$ cat src/rtl/si_tag_lane_arbiter_if.sv
// Lane-side request bundle for si_tag_lane_arbiter: packed per-lane tag/wrap_count plus
// valid/ready. The lane sources drive the master modport; the arbiter uses the slave modport.
interface si_tag_lane_arbiter_if #(
    parameter int unsigned LANES = 4
) ();

    logic [32*LANES-1:0] s_tag;
    logic [32*LANES-1:0] s_wrap_count;
    logic [LANES-1:0]    s_valid;
    logic [LANES-1:0]    s_ready;

    modport master (
        output s_tag,
        output s_wrap_count,
        output s_valid,
        input  s_ready
    );

    modport slave (
        input  s_tag,
        input  s_wrap_count,
        input  s_valid,
        output s_ready
    );

endinterface

$ cat src/rtl/si_tag_lane_arbiter.sv
// Round-robin arbiter that time-shares one tag converter between LANES tag streams and
// delay-matches the granted lane index so each converted tag leaves tagged with its source.
module si_tag_lane_arbiter #(
    parameter int unsigned LANES        = 4,
    parameter int unsigned LANE_W       = 2,
    parameter int unsigned CONV_LATENCY = 5
) (
    input  logic                  clk_i,
    input  logic                  rst_ni,
    input  logic                  enable_i,
    si_tag_lane_arbiter_if.slave  lane_if,
    output logic [31:0]           conv_tag_o,
    output logic [31:0]           conv_wrap_count_o,
    input  logic                  conv_valid_tag_i,
    output logic                  m_valid_o,
    output logic [LANE_W-1:0]     m_lane_o,
    output logic                  busy_o
);

    logic [31:0]       tag_lane  [LANES];
    logic [31:0]       wrap_lane [LANES];

    logic [LANE_W-1:0] ptr_q, ptr_d;
    logic              win_found;
    logic [LANE_W-1:0] win_idx;
    logic              xfer;

    logic [31:0]       conv_tag_q, conv_tag_d;
    logic [31:0]       conv_wrap_q, conv_wrap_d;

    logic [CONV_LATENCY-1:0] pipe_vld_q, pipe_vld_d;
    logic [LANE_W-1:0]       pipe_lane_q [CONV_LATENCY];
    logic [LANE_W-1:0]       pipe_lane_d [CONV_LATENCY];

    logic              out_vld_q, out_vld_d;
    logic [LANE_W-1:0] out_lane_q, out_lane_d;

    for (genvar g = 0; g < LANES; g++) begin : gen_unpack
        assign tag_lane[g]  = lane_if.s_tag[32*g +: 32];
        assign wrap_lane[g] = lane_if.s_wrap_count[32*g +: 32];
    end

    // First requesting lane at or after ptr, wrapping modulo LANES (not 2**LANE_W).
    always_comb begin
        int unsigned       cand;
        logic [LANE_W-1:0] cand_idx;
        win_found = 1'b0;
        win_idx   = '0;
        cand      = 0;
        cand_idx  = '0;
        for (int unsigned k = 0; k < LANES; k++) begin
            cand = 32'(ptr_q) + k;
            if (cand >= LANES) begin
                cand = cand - LANES;
            end
            cand_idx = LANE_W'(cand);
            if (!win_found && lane_if.s_valid[cand_idx]) begin
                win_found = 1'b1;
                win_idx   = cand_idx;
            end
        end
    end

    assign xfer = win_found & enable_i & rst_ni;

    always_comb begin
        lane_if.s_ready = '0;
        if (xfer) begin
            lane_if.s_ready[win_idx] = 1'b1;
        end
    end

    always_comb begin
        ptr_d = ptr_q;
        if (xfer) begin
            if (32'(win_idx) == LANES - 1) begin
                ptr_d = '0;
            end else begin
                ptr_d = win_idx + LANE_W'(1);
            end
        end
    end

    // Idle cycles feed tag 0 (event_type 00) so the converter emits nothing for the bubble.
    always_comb begin
        conv_tag_d  = '0;
        conv_wrap_d = conv_wrap_q;
        if (xfer) begin
            conv_tag_d  = tag_lane[win_idx];
            conv_wrap_d = wrap_lane[win_idx];
        end
    end

    always_comb begin
        pipe_vld_d  = '0;
        pipe_lane_d = '{default: '0};
        pipe_vld_d[0]  = xfer;
        pipe_lane_d[0] = xfer ? win_idx : '0;
        for (int unsigned s = 1; s < CONV_LATENCY; s++) begin
            pipe_vld_d[s]  = pipe_vld_q[s-1];
            pipe_lane_d[s] = pipe_lane_q[s-1];
        end
    end

    // The converter output appears one cycle after the last pipe stage, so one more
    // register lines the lane tag up with valid_tag; it is not counted in busy.
    always_comb begin
        out_vld_d  = pipe_vld_q[CONV_LATENCY-1];
        out_lane_d = pipe_lane_q[CONV_LATENCY-1];
    end

    always_ff @(posedge clk_i or negedge rst_ni) begin
        if (!rst_ni) begin
            ptr_q       <= '0;
            conv_tag_q  <= '0;
            conv_wrap_q <= '0;
            pipe_vld_q  <= '0;
            pipe_lane_q <= '{default: '0};
            out_vld_q   <= 1'b0;
            out_lane_q  <= '0;
        end else begin
            ptr_q       <= ptr_d;
            conv_tag_q  <= conv_tag_d;
            conv_wrap_q <= conv_wrap_d;
            pipe_vld_q  <= pipe_vld_d;
            pipe_lane_q <= pipe_lane_d;
            out_vld_q   <= out_vld_d;
            out_lane_q  <= out_lane_d;
        end
    end

    assign conv_tag_o        = conv_tag_q;
    assign conv_wrap_count_o = conv_wrap_q;
    assign m_valid_o         = out_vld_q & conv_valid_tag_i;
    assign m_lane_o          = out_lane_q;
    assign busy_o            = |pipe_vld_q;

endmodule
$ cat src/flat_wrapper.sv
// flat-port wrapper written by rule: the top's interface ports become plain ports
module si_tag_lane_arbiter_flat 
#(
    parameter int unsigned LANES        = 4,
    parameter int unsigned LANE_W       = 2,
    parameter int unsigned CONV_LATENCY = 5
)
  (clk_i, rst_ni, enable_i, conv_tag_o, conv_wrap_count_o, conv_valid_tag_i, m_valid_o, m_lane_o, busy_o, lane_if_s_tag, lane_if_s_wrap_count, lane_if_s_valid, lane_if_s_ready);
  si_tag_lane_arbiter_if #(.LANES(LANES)) lane_if_i ();
  input  logic clk_i;
  input  logic rst_ni;
  input  logic enable_i;
  output logic [31:0] conv_tag_o;
  output logic [31:0] conv_wrap_count_o;
  input  logic conv_valid_tag_i;
  output logic m_valid_o;
  output logic [LANE_W-1:0] m_lane_o;
  output logic busy_o;
  input wire logic [$bits(lane_if_i.s_tag)-1:0] lane_if_s_tag;
  input wire logic [$bits(lane_if_i.s_wrap_count)-1:0] lane_if_s_wrap_count;
  input wire logic [$bits(lane_if_i.s_valid)-1:0] lane_if_s_valid;
  output wire logic [$bits(lane_if_i.s_ready)-1:0] lane_if_s_ready;
  assign lane_if_i.s_tag = lane_if_s_tag;
  assign lane_if_i.s_wrap_count = lane_if_s_wrap_count;
  assign lane_if_i.s_valid = lane_if_s_valid;
  assign lane_if_s_ready = lane_if_i.s_ready;
  si_tag_lane_arbiter #(.LANES(LANES), .LANE_W(LANE_W), .CONV_LATENCY(CONV_LATENCY)) u_core (.clk_i(clk_i), .rst_ni(rst_ni), .enable_i(enable_i), .lane_if(lane_if_i), .conv_tag_o(conv_tag_o), .conv_wrap_count_o(conv_wrap_count_o), .conv_valid_tag_i(conv_valid_tag_i), .m_valid_o(m_valid_o), .m_lane_o(m_lane_o), .busy_o(busy_o));
endmodule
$ cat config.mk
export PLATFORM = asap7
export DESIGN_NAME = si_tag_lane_arbiter_flat
export DESIGN_NICKNAME = d
export VERILOG_FILES = /design/src/rtl/si_tag_lane_arbiter_if.sv /design/src/rtl/si_tag_lane_arbiter.sv /design/src/flat_wrapper.sv
export SDC_FILE = /design/constraint.sdc
export NUM_CORES = 1
export LEC_CHECK = 0
export ABC_AREA = 0
export BUFFER_PORTS_ARGS = -buffer_cell BUFx4_ASAP7_75t_R
export CAP_MARGIN = 15
export CORE_MARGIN = 1
export CORE_UTILIZATION = 47
export CORNER = TC
export CTS_BUF_LIST = BUFx4_ASAP7_75t_R BUFx8_ASAP7_75t_R
export CTS_CLUSTER_SIZE = 14
export DETAILED_ROUTE_END_ITERATION = 12
export GPL_TIMING_DRIVEN = 0
export PLACE_DENSITY = 0.93
export RECOVER_POWER = 100
export SYNTH_ARGS = -nofsm -noshare
export SYNTH_HDL_FRONTEND = slang
export SYNTH_SLANG_ARGS = --single-unit
$ cat constraint.sdc
# times in ps, capacitances in fF
create_clock -name clk_i -period 430 [get_ports clk_i]
set_input_delay 21.5 -clock clk_i [delete_from_list [all_inputs] [get_ports clk_i]]
set_output_delay 21.5 -clock clk_i [all_outputs]
set_load 0.5 [all_outputs]
==> results of run 1 <==
final timing paths:
| path | start | endpoint | slack [ps] | cells after the start |
|---|---|---|---|---|
| setup / recovery | rst_ni | lane_if_s_ready[2] | 9 | 9 |
| hold reg to reg | u_core.pipe_lane_d[5] | u_core.pipe_lane_d[3] | 40 | 1 |
| min in group clk_i | lane_if_s_wrap_count[1] | u_core.conv_wrap_count_o[1] | 4 | 3 |
| max in group asynchronous | rst_ni | u_core.out_vld_q | 364 | 2 |
| setup reg to reg | u_core.ptr_q[0] | u_core.conv_wrap_count_o[29] | 67 | 8 |
| hold / removal | rst_ni | u_core.conv_tag_o[11] | -5 | 2 |
routing by layer:
| layer | wire, microns | up-vias |
|---|---|---|
| M1 | - | 3043 |
| M5 | 254 | 0 |
| M4 | 479 | 224 |
| M3 | 1408 | 938 |
| M7 | 0 | - |
| M2 | 814 | 4382 |
| M6 | 0 | 0 |
state kept, by name (all words and copies together) (netlist names):
signal	flops
u_core.conv_tag_o	32
u_core.conv_wrap_count_o	32
u_core.pipe_lane_d	8
u_core.pipe_vld_q	5
u_core.m_lane_o	2
u_core.out_lane_d	2
u_core.ptr_q	2
u_core.out_vld_q	1
stage by stage:
| stage | area [sq um] | total power (uW) | instances | TNS (ps) |
|---|---|---|---|---|
| 2_1_floorplan | 78.76 | 674.8 | 593 | 0 |
| 3_3_place_gp | 115.4 | 905.0 | 1018 | 0 |
| 3_5_place_dp | 115.4 | 911.9 | 1018 | 0 |
| 4_1_cts | 126.7 | 1101 | 1163 | 0 |
| 5_1_grt | 129.0 | 1175 | 1194 | -3.089 |
| 6_report | 129.0 | 1141 | 1194 | 0 |
logic make-up after synthesis:
logic type	synth area share, %
compound gates	40.73
buf+inv	11.14
flops	42.38
other cells	0.05822
simple gates	5.686
synth_stat cells:
master,count,area share [%]
AO221x1,46,8.9
INVx1,87,5.1
OR4x1,1,0.14
BUFx6f,3,0.58
BUFx2,48,4.7
AND4x1,12,1.6
TIEHIx1,1,0.058
OA21x2,10,1.4
OAI21x1,3,0.47
NAND3x2,1,0.39
BUFx3,5,0.58
DFFASRHQNx1,84,42
BUFx4f,1,0.16
AO21x1,46,5.4
OA211x2,63,9.8
AND2x2,4,0.47
AO22x1,1,0.17
AOI21x1,1,0.16
AO211x2,8,2.5
AND3x1,21,2.4
AO31x2,12,3.7
AO32x1,32,5.0
INVx3,1,0.097
OR2x2,1,0.12
NAND2x1,3,0.35
AOI221x1,2,0.54
AO222x2,12,2.8
AND5x1,1,0.16
what timing repair did:
item	CTS	global route
endpoints found under the hold margin	82	19
hold buffers	129	31
resized for setup	1	1
setup endpoints to repair	1	2
pin swaps	0	1
cell type report:
cell class,count,area share (%)
inverters,88,3.017
repair buffers,493,35.38
clock inverters,7,0.7232
well taps,92,2.079
plain buffers,57,3.481
clock buffers,9,0.7119
multi-input cells,280,27.08
tie cells,84,2.848
flip-flops and latches,84,24.68
power by group through the flow:
stage               clock, uW  sequential (uW)  combinational [uW]
detailed placement          0              313                 599
global route              151              310                 714
finish                    145              308                 689
floorplan                   0              310                 365
global placement            0              312                 593
CTS                       142              306                 652
==> results_dict.tcl, run 1 <==
set metrics [dict create \
    drt_first_pass_iters 4 \
    finalWeightedCongestion 0.5919 \
    clock_path_buffers 2 \
    multi_input_area_sq_um 34.93 \
    cts-root-buf "BUFx4" \
    dieWidth_microns 14.64 \
    grt_overflow 0 \
    avgSynthCellArea_sq_um 0.1473 \
    layout_common_cells "BUFx4, BUFx2, INVx1" \
    initial_core_util_pct 48.08 \
    path_cells "BUFx2 > BUFx4 > NAND3x2 > INVx3 > OA211x2 > BUFx3 > BUFx2 > AND2x2 > BUFx4" \
    htreeDepth 3 \
    critPathKind "in2out" \
    drc 0 \
    m4_usage_pct 7.017 \
    cap_violations 0 \
    vias 8587 \
    layout.cells.most_common "BUFx4" \
    syn_area_sq_um 75.13 \
    insertion_delay_ps 66 \
    track_usage_pct 15.46 \
    nNetsFinal 1361 \
    share_comb_of_total_power_pct 60.4 \
    rows 46 \
    cp-end-kind "primary output" \
    core_area_sq_um 156.3 \
    cp_num_buf_inv 6 \
    powerDensity_nw_per_um2 8846 \
    finalClockSkew_ps 3.909 \
    drtIter0Drc 309 \
    relSlewSlack_pct 23.92 \
    routed_wl_mm 2.956 \
    status "finished with violations" \
    pwr-share-seq_pct 27.0 \
    p_leak_uw 0.1062 \
    fin_crit_ps 421.3 \
    worstPathArrival_ps 400 \
    setup_violations 0 \
    cts_setup_buffers 0 \
    fp.dieH_microns 14.64 \
    worstPathMaxFanout 85 \
    hold_violations 9 \
    grt_pass1_vias 7952 \
    cts_buffers 9 \
    violations "hold timing" \
    placement.setup.worst_slack_ps 40.51 \
    yosysWarnings 1 \
    crit_slowest_cell "BUFx4" \
    cp_top_family "buffers and inverters" \
    fin_util_pct 82.56 \
    tightest_slew_ps 243.5 \
    ir_worst_vdd_mv 3.004 \
    diodes 0 \
    max_clock_freq_ghz 2.374 \
    busiest_layer "M3" \
    holdWs_ps -4.992 \
    synth.distinct_cells 28 \
    p_sw_uw 407.2 \
    drive_gt1_share_pct 61.71 \
    p_int_uw 734.0 \
    post_drt_wl_per_cell_microns 2.476 \
    dp.final_hpwl_mm 2.022 \
    setup_ws_ps 8.734 \
    postSynthCellCount 510 \
    path_clk_slew_ps 30 \
    viasPerCell 7.192 \
    grt_pass1_wl_mm 4.124 \
    finalMaxSlewViolations 0 \
    grt.m3_usage_pct 31.19 \
    hold_path_class "in2async" \
    yosysSeqAreaShare_pct 42.38 \
    startpoint_type "input port" \
    register_area_sq_um 31.84 \
    area_growth_pct 71.72 \
    die_area_sq_um 214.4 \
    pwr-share-clk_pct 12.7 \
    route.antenna.remaining_nets 0 \
    synth_seq_cells 84 \
    numPortBuffers 333 \
    crit_required_ps 409 \
    slowest_delay_ps 68 \
    m2_usage_pct 30.45 \
    swShare_pct 35.67 \
    num-fill-cells 610 \
    pin_count 336 \
    clock_sinks 84 \
    min_period_over_period_pct 97.97 \
    grt_max_degree 86 \
    tritoncts "done" \
]
Note: power is estimated with default switching activity, not from simulation.
==> run 2, diff against run 1 <==
Settings changed: MAX_ROUTING_LAYER set to M5.
==> results_dict.tcl, run 2 (same netlist as run 1, synthesis figures left out) <==
set metrics [dict create \
    viasPerCell 7.054 \
    tritoncts "done" \
    p_leak_uw 0.1063 \
    clock_path_buffers 2 \
    insertion_delay_ps 67 \
    status "finished with violations" \
    drtIter0Drc 280 \
    finalMaxSlewViolations 0 \
    fp.dieH_microns 14.64 \
    holdWs_ps -2.702 \
    path_cells "BUFx2 > BUFx4 > NAND3x2 > INVx3 > OA211x2 > BUFx3 > BUFx2 > AND2x2 > BUFx4" \
    post_drt_wl_per_cell_microns 2.411 \
    powerDensity_nw_per_um2 8820 \
    relSlewSlack_pct 21.97 \
    area_growth_pct 71.82 \
    ir_worst_vdd_mv 2.956 \
    worstPathMaxFanout 85 \
    dieWidth_microns 14.64 \
    cts-root-buf "BUFx4" \
    min_period_over_period_pct 97.14 \
    slowest_delay_ps 71 \
    pin_count 336 \
    hold_path_class "in2async" \
    drive_gt1_share_pct 61.74 \
    hold_violations 3 \
    fin_util_pct 82.61 \
    route.antenna.remaining_nets 0 \
    tns_ps 0 \
    vias 8430 \
    cts_buffers 9 \
    numPortBuffers 333 \
    initial_core_util_pct 48.08 \
    worstPathArrival_ps 396 \
    diodes 0 \
    core_area_sq_um 156.3 \
    clock_sinks 84 \
    p_int_uw 734.1 \
    placement.setup.worst_slack_ps 40.29 \
    cap_violations 0 \
    violations "hold timing" \
    fin_crit_ps 417.7 \
    htreeDepth 3 \
    cp-end-kind "primary output" \
    path_clk_slew_ps 30 \
    track_usage_pct 20.22 \
    crit_required_ps 409 \
    startpoint_type "input port" \
    routed_wl_mm 2.881 \
    drt_first_pass_iters 4 \
    grt_max_degree 86 \
    m2_length_microns 856 \
    wl_m3_mm 1.347 \
    grt_pass1_wl_mm 4.149 \
    crit_slowest_cell "NAND3x2" \
    cp_top_family "buffers and inverters" \
    finalWeightedCongestion 0.6758 \
    dp.final_hpwl_mm 2.022 \
    grt_pass1_vias 7906 \
    multi_input_area_sq_um 34.93 \
    wl_m4_microns 436 \
    register_area_sq_um 31.84 \
    layout_common_cells "BUFx4, BUFx2, INVx1" \
    layout.cells.most_common "BUFx4" \
    max_clock_freq_ghz 2.394 \
    setup_ws_ps 12.28 \
    tightest_slew_ps 249.7 \
    rows 46 \
    p_sw_uw 404.3 \
    nNetsFinal 1362 \
    grt_overflow 0 \
    die_area_sq_um 214.4 \
    cts_setup_buffers 0 \
    total_power_uw 1139 \
    cp_num_buf_inv 6 \
    pwr-share-seq_pct 27.0 \
    swShare_pct 35.51 \
    finalClockSkew_ps 4.596 \
    pwr-share-clk_pct 12.7 \
    num-fill-cells 604 \
    share_comb_of_total_power_pct 60.3 \
    drc 0 \
    critPathKind "in2out" \
    setup_violations 0 \
]
[run 2: changes by cell type in the layout (fill, tap and decap cells not counted), sizes merged]
cell  delta
BUF      +1
[run 2: per-layer routing]
layer	GRT usage, %	vias to the layer above	share of wire (%)
M6	-	0	0
M7	-	-	0
M4	5.974	199	15
M5	7.719	0	8.3
M1	-	3045	-
M3	31.27	873	47
M2	31.36	4313	30
[run 2: per-stage QoR]
step	instance area [sq um]	std cells	hold slack, ps
after floorplan	78.76	593	0.3373
after CTS	126.9	1165	0.02457
final	129.1	1195	-2.702
after detailed placement	115.4	1018	46.92
after global routing	129.1	1195	-2.506
after global placement	115.4	1018	46.60
[run 2: path summary, 6_finish.rpt]
path                                    startpoint                           end  slack [ps]  cells after the start
setup / recovery                            rst_ni            lane_if_s_ready[2]          12                      9
hold / removal                              rst_ni         u_core.conv_tag_o[14]          -3                      2
setup reg to reg                   u_core.ptr_q[1]          u_core.conv_tag_o[8]          68                      7
hold reg to reg              u_core.pipe_lane_d[5]         u_core.pipe_lane_d[3]          40                      1
max in group asynchronous                   rst_ni  u_core.conv_wrap_count_o[17]         359                      2
min in group clk_i         lane_if_s_wrap_count[1]   u_core.conv_wrap_count_o[1]           4                      3
[run 2: power by group through the flow]
stage          clock, uW  combinational (uW)  sequential (uW)
2_1_floorplan          0                 365              310
3_3_place_gp           0                 593              312
5_1_grt              150                 712              310
3_5_place_dp           0                 599              313
4_1_cts              142                 653              306
6_report             144                 687              308
[run 2: area by class of cell]
type | instances | share of cell area (%)
well taps | 92 | 2.078
tie cells | 84 | 2.846
clock buffers | 9 | 0.7115
clock inverters | 7 | 0.7228
inverters | 88 | 3.016
multi-input cells | 280 | 27.06
flip-flops and latches | 84 | 24.67
plain buffers | 57 | 3.479
repair buffers | 494 | 35.42
[run 2: timing repair]
action,4_1_cts,5_1_grt
endpoints found under the hold margin,82,18
gates cloned,0,0
setup endpoints to repair,1,2
hold buffers,131,30
resized for setup,1,1
==> run 3, diff against run 2 <==
Settings changed: CORE_UTILIZATION 47 to 51, PLACE_DENSITY 0.93 to 0.95, SLEW_MARGIN set to 0.
Clock period 430 ps to 500 ps, I/O delays scaled along.
==> results_dict.tcl, run 3 (same netlist as run 1, synthesis figures left out) <==
set metrics [dict create \
    status "complete, no violations" \
    rows 44 \
    route.antenna.remaining_nets 0 \
    diodes 0 \
    grt_pass1_wl_mm 4.170 \
    post_drt_wl_per_cell_microns 2.479 \
    max_clock_freq_ghz 2.103 \
    clock_sinks 84 \
    viasPerCell 7.337 \
    grt_overflow 0 \
    tritoncts "done" \
    cts_buffers 9 \
    dieWidth_microns 14.14 \
    min_period_over_period_pct 95.09 \
    area_growth_pct 64.91 \
    cts_resized 0 \
    hold_depth 3 \
    cts_setup_buffers 0 \
    drc 0 \
    startpoint_type "input port" \
    nNetsFinal 1303 \
    setup_violations 0 \
    fin_crit_ps 475.4 \
    register_area_sq_um 31.84 \
    core_area_sq_um 143.7 \
    cts_hold_buf 97 \
    initial_core_util_pct 52.28 \
    grt_max_degree 86 \
    hold_path_class "in2reg" \
    finalMaxSlewViolations 0 \
    powerDensity_nw_per_um2 7487 \
    ir_worst_vdd_mv 2.204 \
    hold_violations 0 \
    crit_required_ps 475 \
    pin_count 336 \
    cp-end-kind "primary output" \
    p_leak_uw 0.1009 \
    insertion_delay_ps 66 \
    holdWs_ps 2.928 \
    htreeDepth 3 \
    rrSetupSlack_ps 111 \
    clock_path_buffers 2 \
    worstPathMaxFanout 85 \
    finalWeightedCongestion 0.6373 \
    dp.final_hpwl_mm 2.053 \
    drive_gt1_share_pct 59.29 \
    drtIter0Drc 310 \
    worstPathArrival_ps 450 \
    drt_first_pass_iters 4 \
    multi_input_area_sq_um 34.74 \
    vias 8306 \
    finalClockSkew_ps 3.795 \
    layout.cells.most_common "BUFx4" \
    num-fill-cells 544 \
    cts-root-buf "BUFx4" \
    routed_wl_mm 2.806 \
    rsz0062_at_grt "false" \
    tns_ps 0 \
    layout_common_cells "BUFx4, BUFx2, INVx1" \
    total_power_uw 927.6 \
    relSlewSlack_pct 24.63 \
    ff2ff_path_depth 8 \
    fp.dieH_microns 14.14 \
    critPathKind "in2out" \
    cap_violations 0 \
    die_area_sq_um 199.9 \
    numPortBuffers 333 \
    track_usage_pct 22.04 \
    grt_pass1_vias 7806 \
    path_clk_slew_ps 28 \
    tightest_slew_ps 241.2 \
]
## run 3: path summary, 6_finish.rpt
kind | startpoint | endpoint
worst max register to register | u_core.ptr_q[1] | u_core.conv_tag_o[26]
worst min register to register | u_core.pipe_lane_d[5] | u_core.pipe_lane_d[3]
min in group asynchronous | rst_ni | u_core.conv_tag_o[14]
worst min-delay path | lane_if_s_wrap_count[35] | u_core.conv_wrap_count_o[3]
worst max-delay path | rst_ni | lane_if_s_ready[2]
max in group asynchronous | rst_ni | u_core.conv_wrap_count_o[6]
## run 3: cell type report
class	count	area share (%)
flip-flops and latches	84	25.70
plain buffers	57	3.413
clock inverters	7	0.5060
clock buffers	9	0.7413
repair buffers	435	33.43
multi-input cells	280	28.04
tie cells	84	2.965
well taps	88	2.071
inverters	88	3.130
## run 3: routing by layer
metal	GRT usage, %	wire length [microns]	part of all wire [%]	vias up
M1	-	-	-	2928
M2	34.16	767	27	4216
M3	33.17	1276	45	961
M4	7.190	506	18	201
M5	9.037	256	9.1	0
M6	-	0	0	0
M7	-	0	0	-
## run 3: through the flow
stage | setup WS, ps | std cells | util [%] | instance area, sq um
global placement | 107.4 | 1014 | 80.25 | 115.3
finish | 24.57 | 1132 | 86.22 | 123.9
CTS | 63.06 | 1127 | 86.24 | 123.9
detailed placement | 104.0 | 1014 | 80.25 | 115.3
floorplan | 180.1 | 593 | - | 78.76
global route | 30.11 | 1132 | 86.22 | 123.9
## run 3: power breakdown
group	total [uW]	switching, uW	internal [uW]
clock	116	76.3	39.7
sequential	265	20.1	245
combinational	547	232	315
## run 3: worst max-delay path: stages
cell	delay (ps)
BUFx2	16
BUFx4	71
NAND3x1	96
INVx3	28
OA211x2	44
BUFx3	30
BUFx2	38
AND2x2	27
BUFx4	25
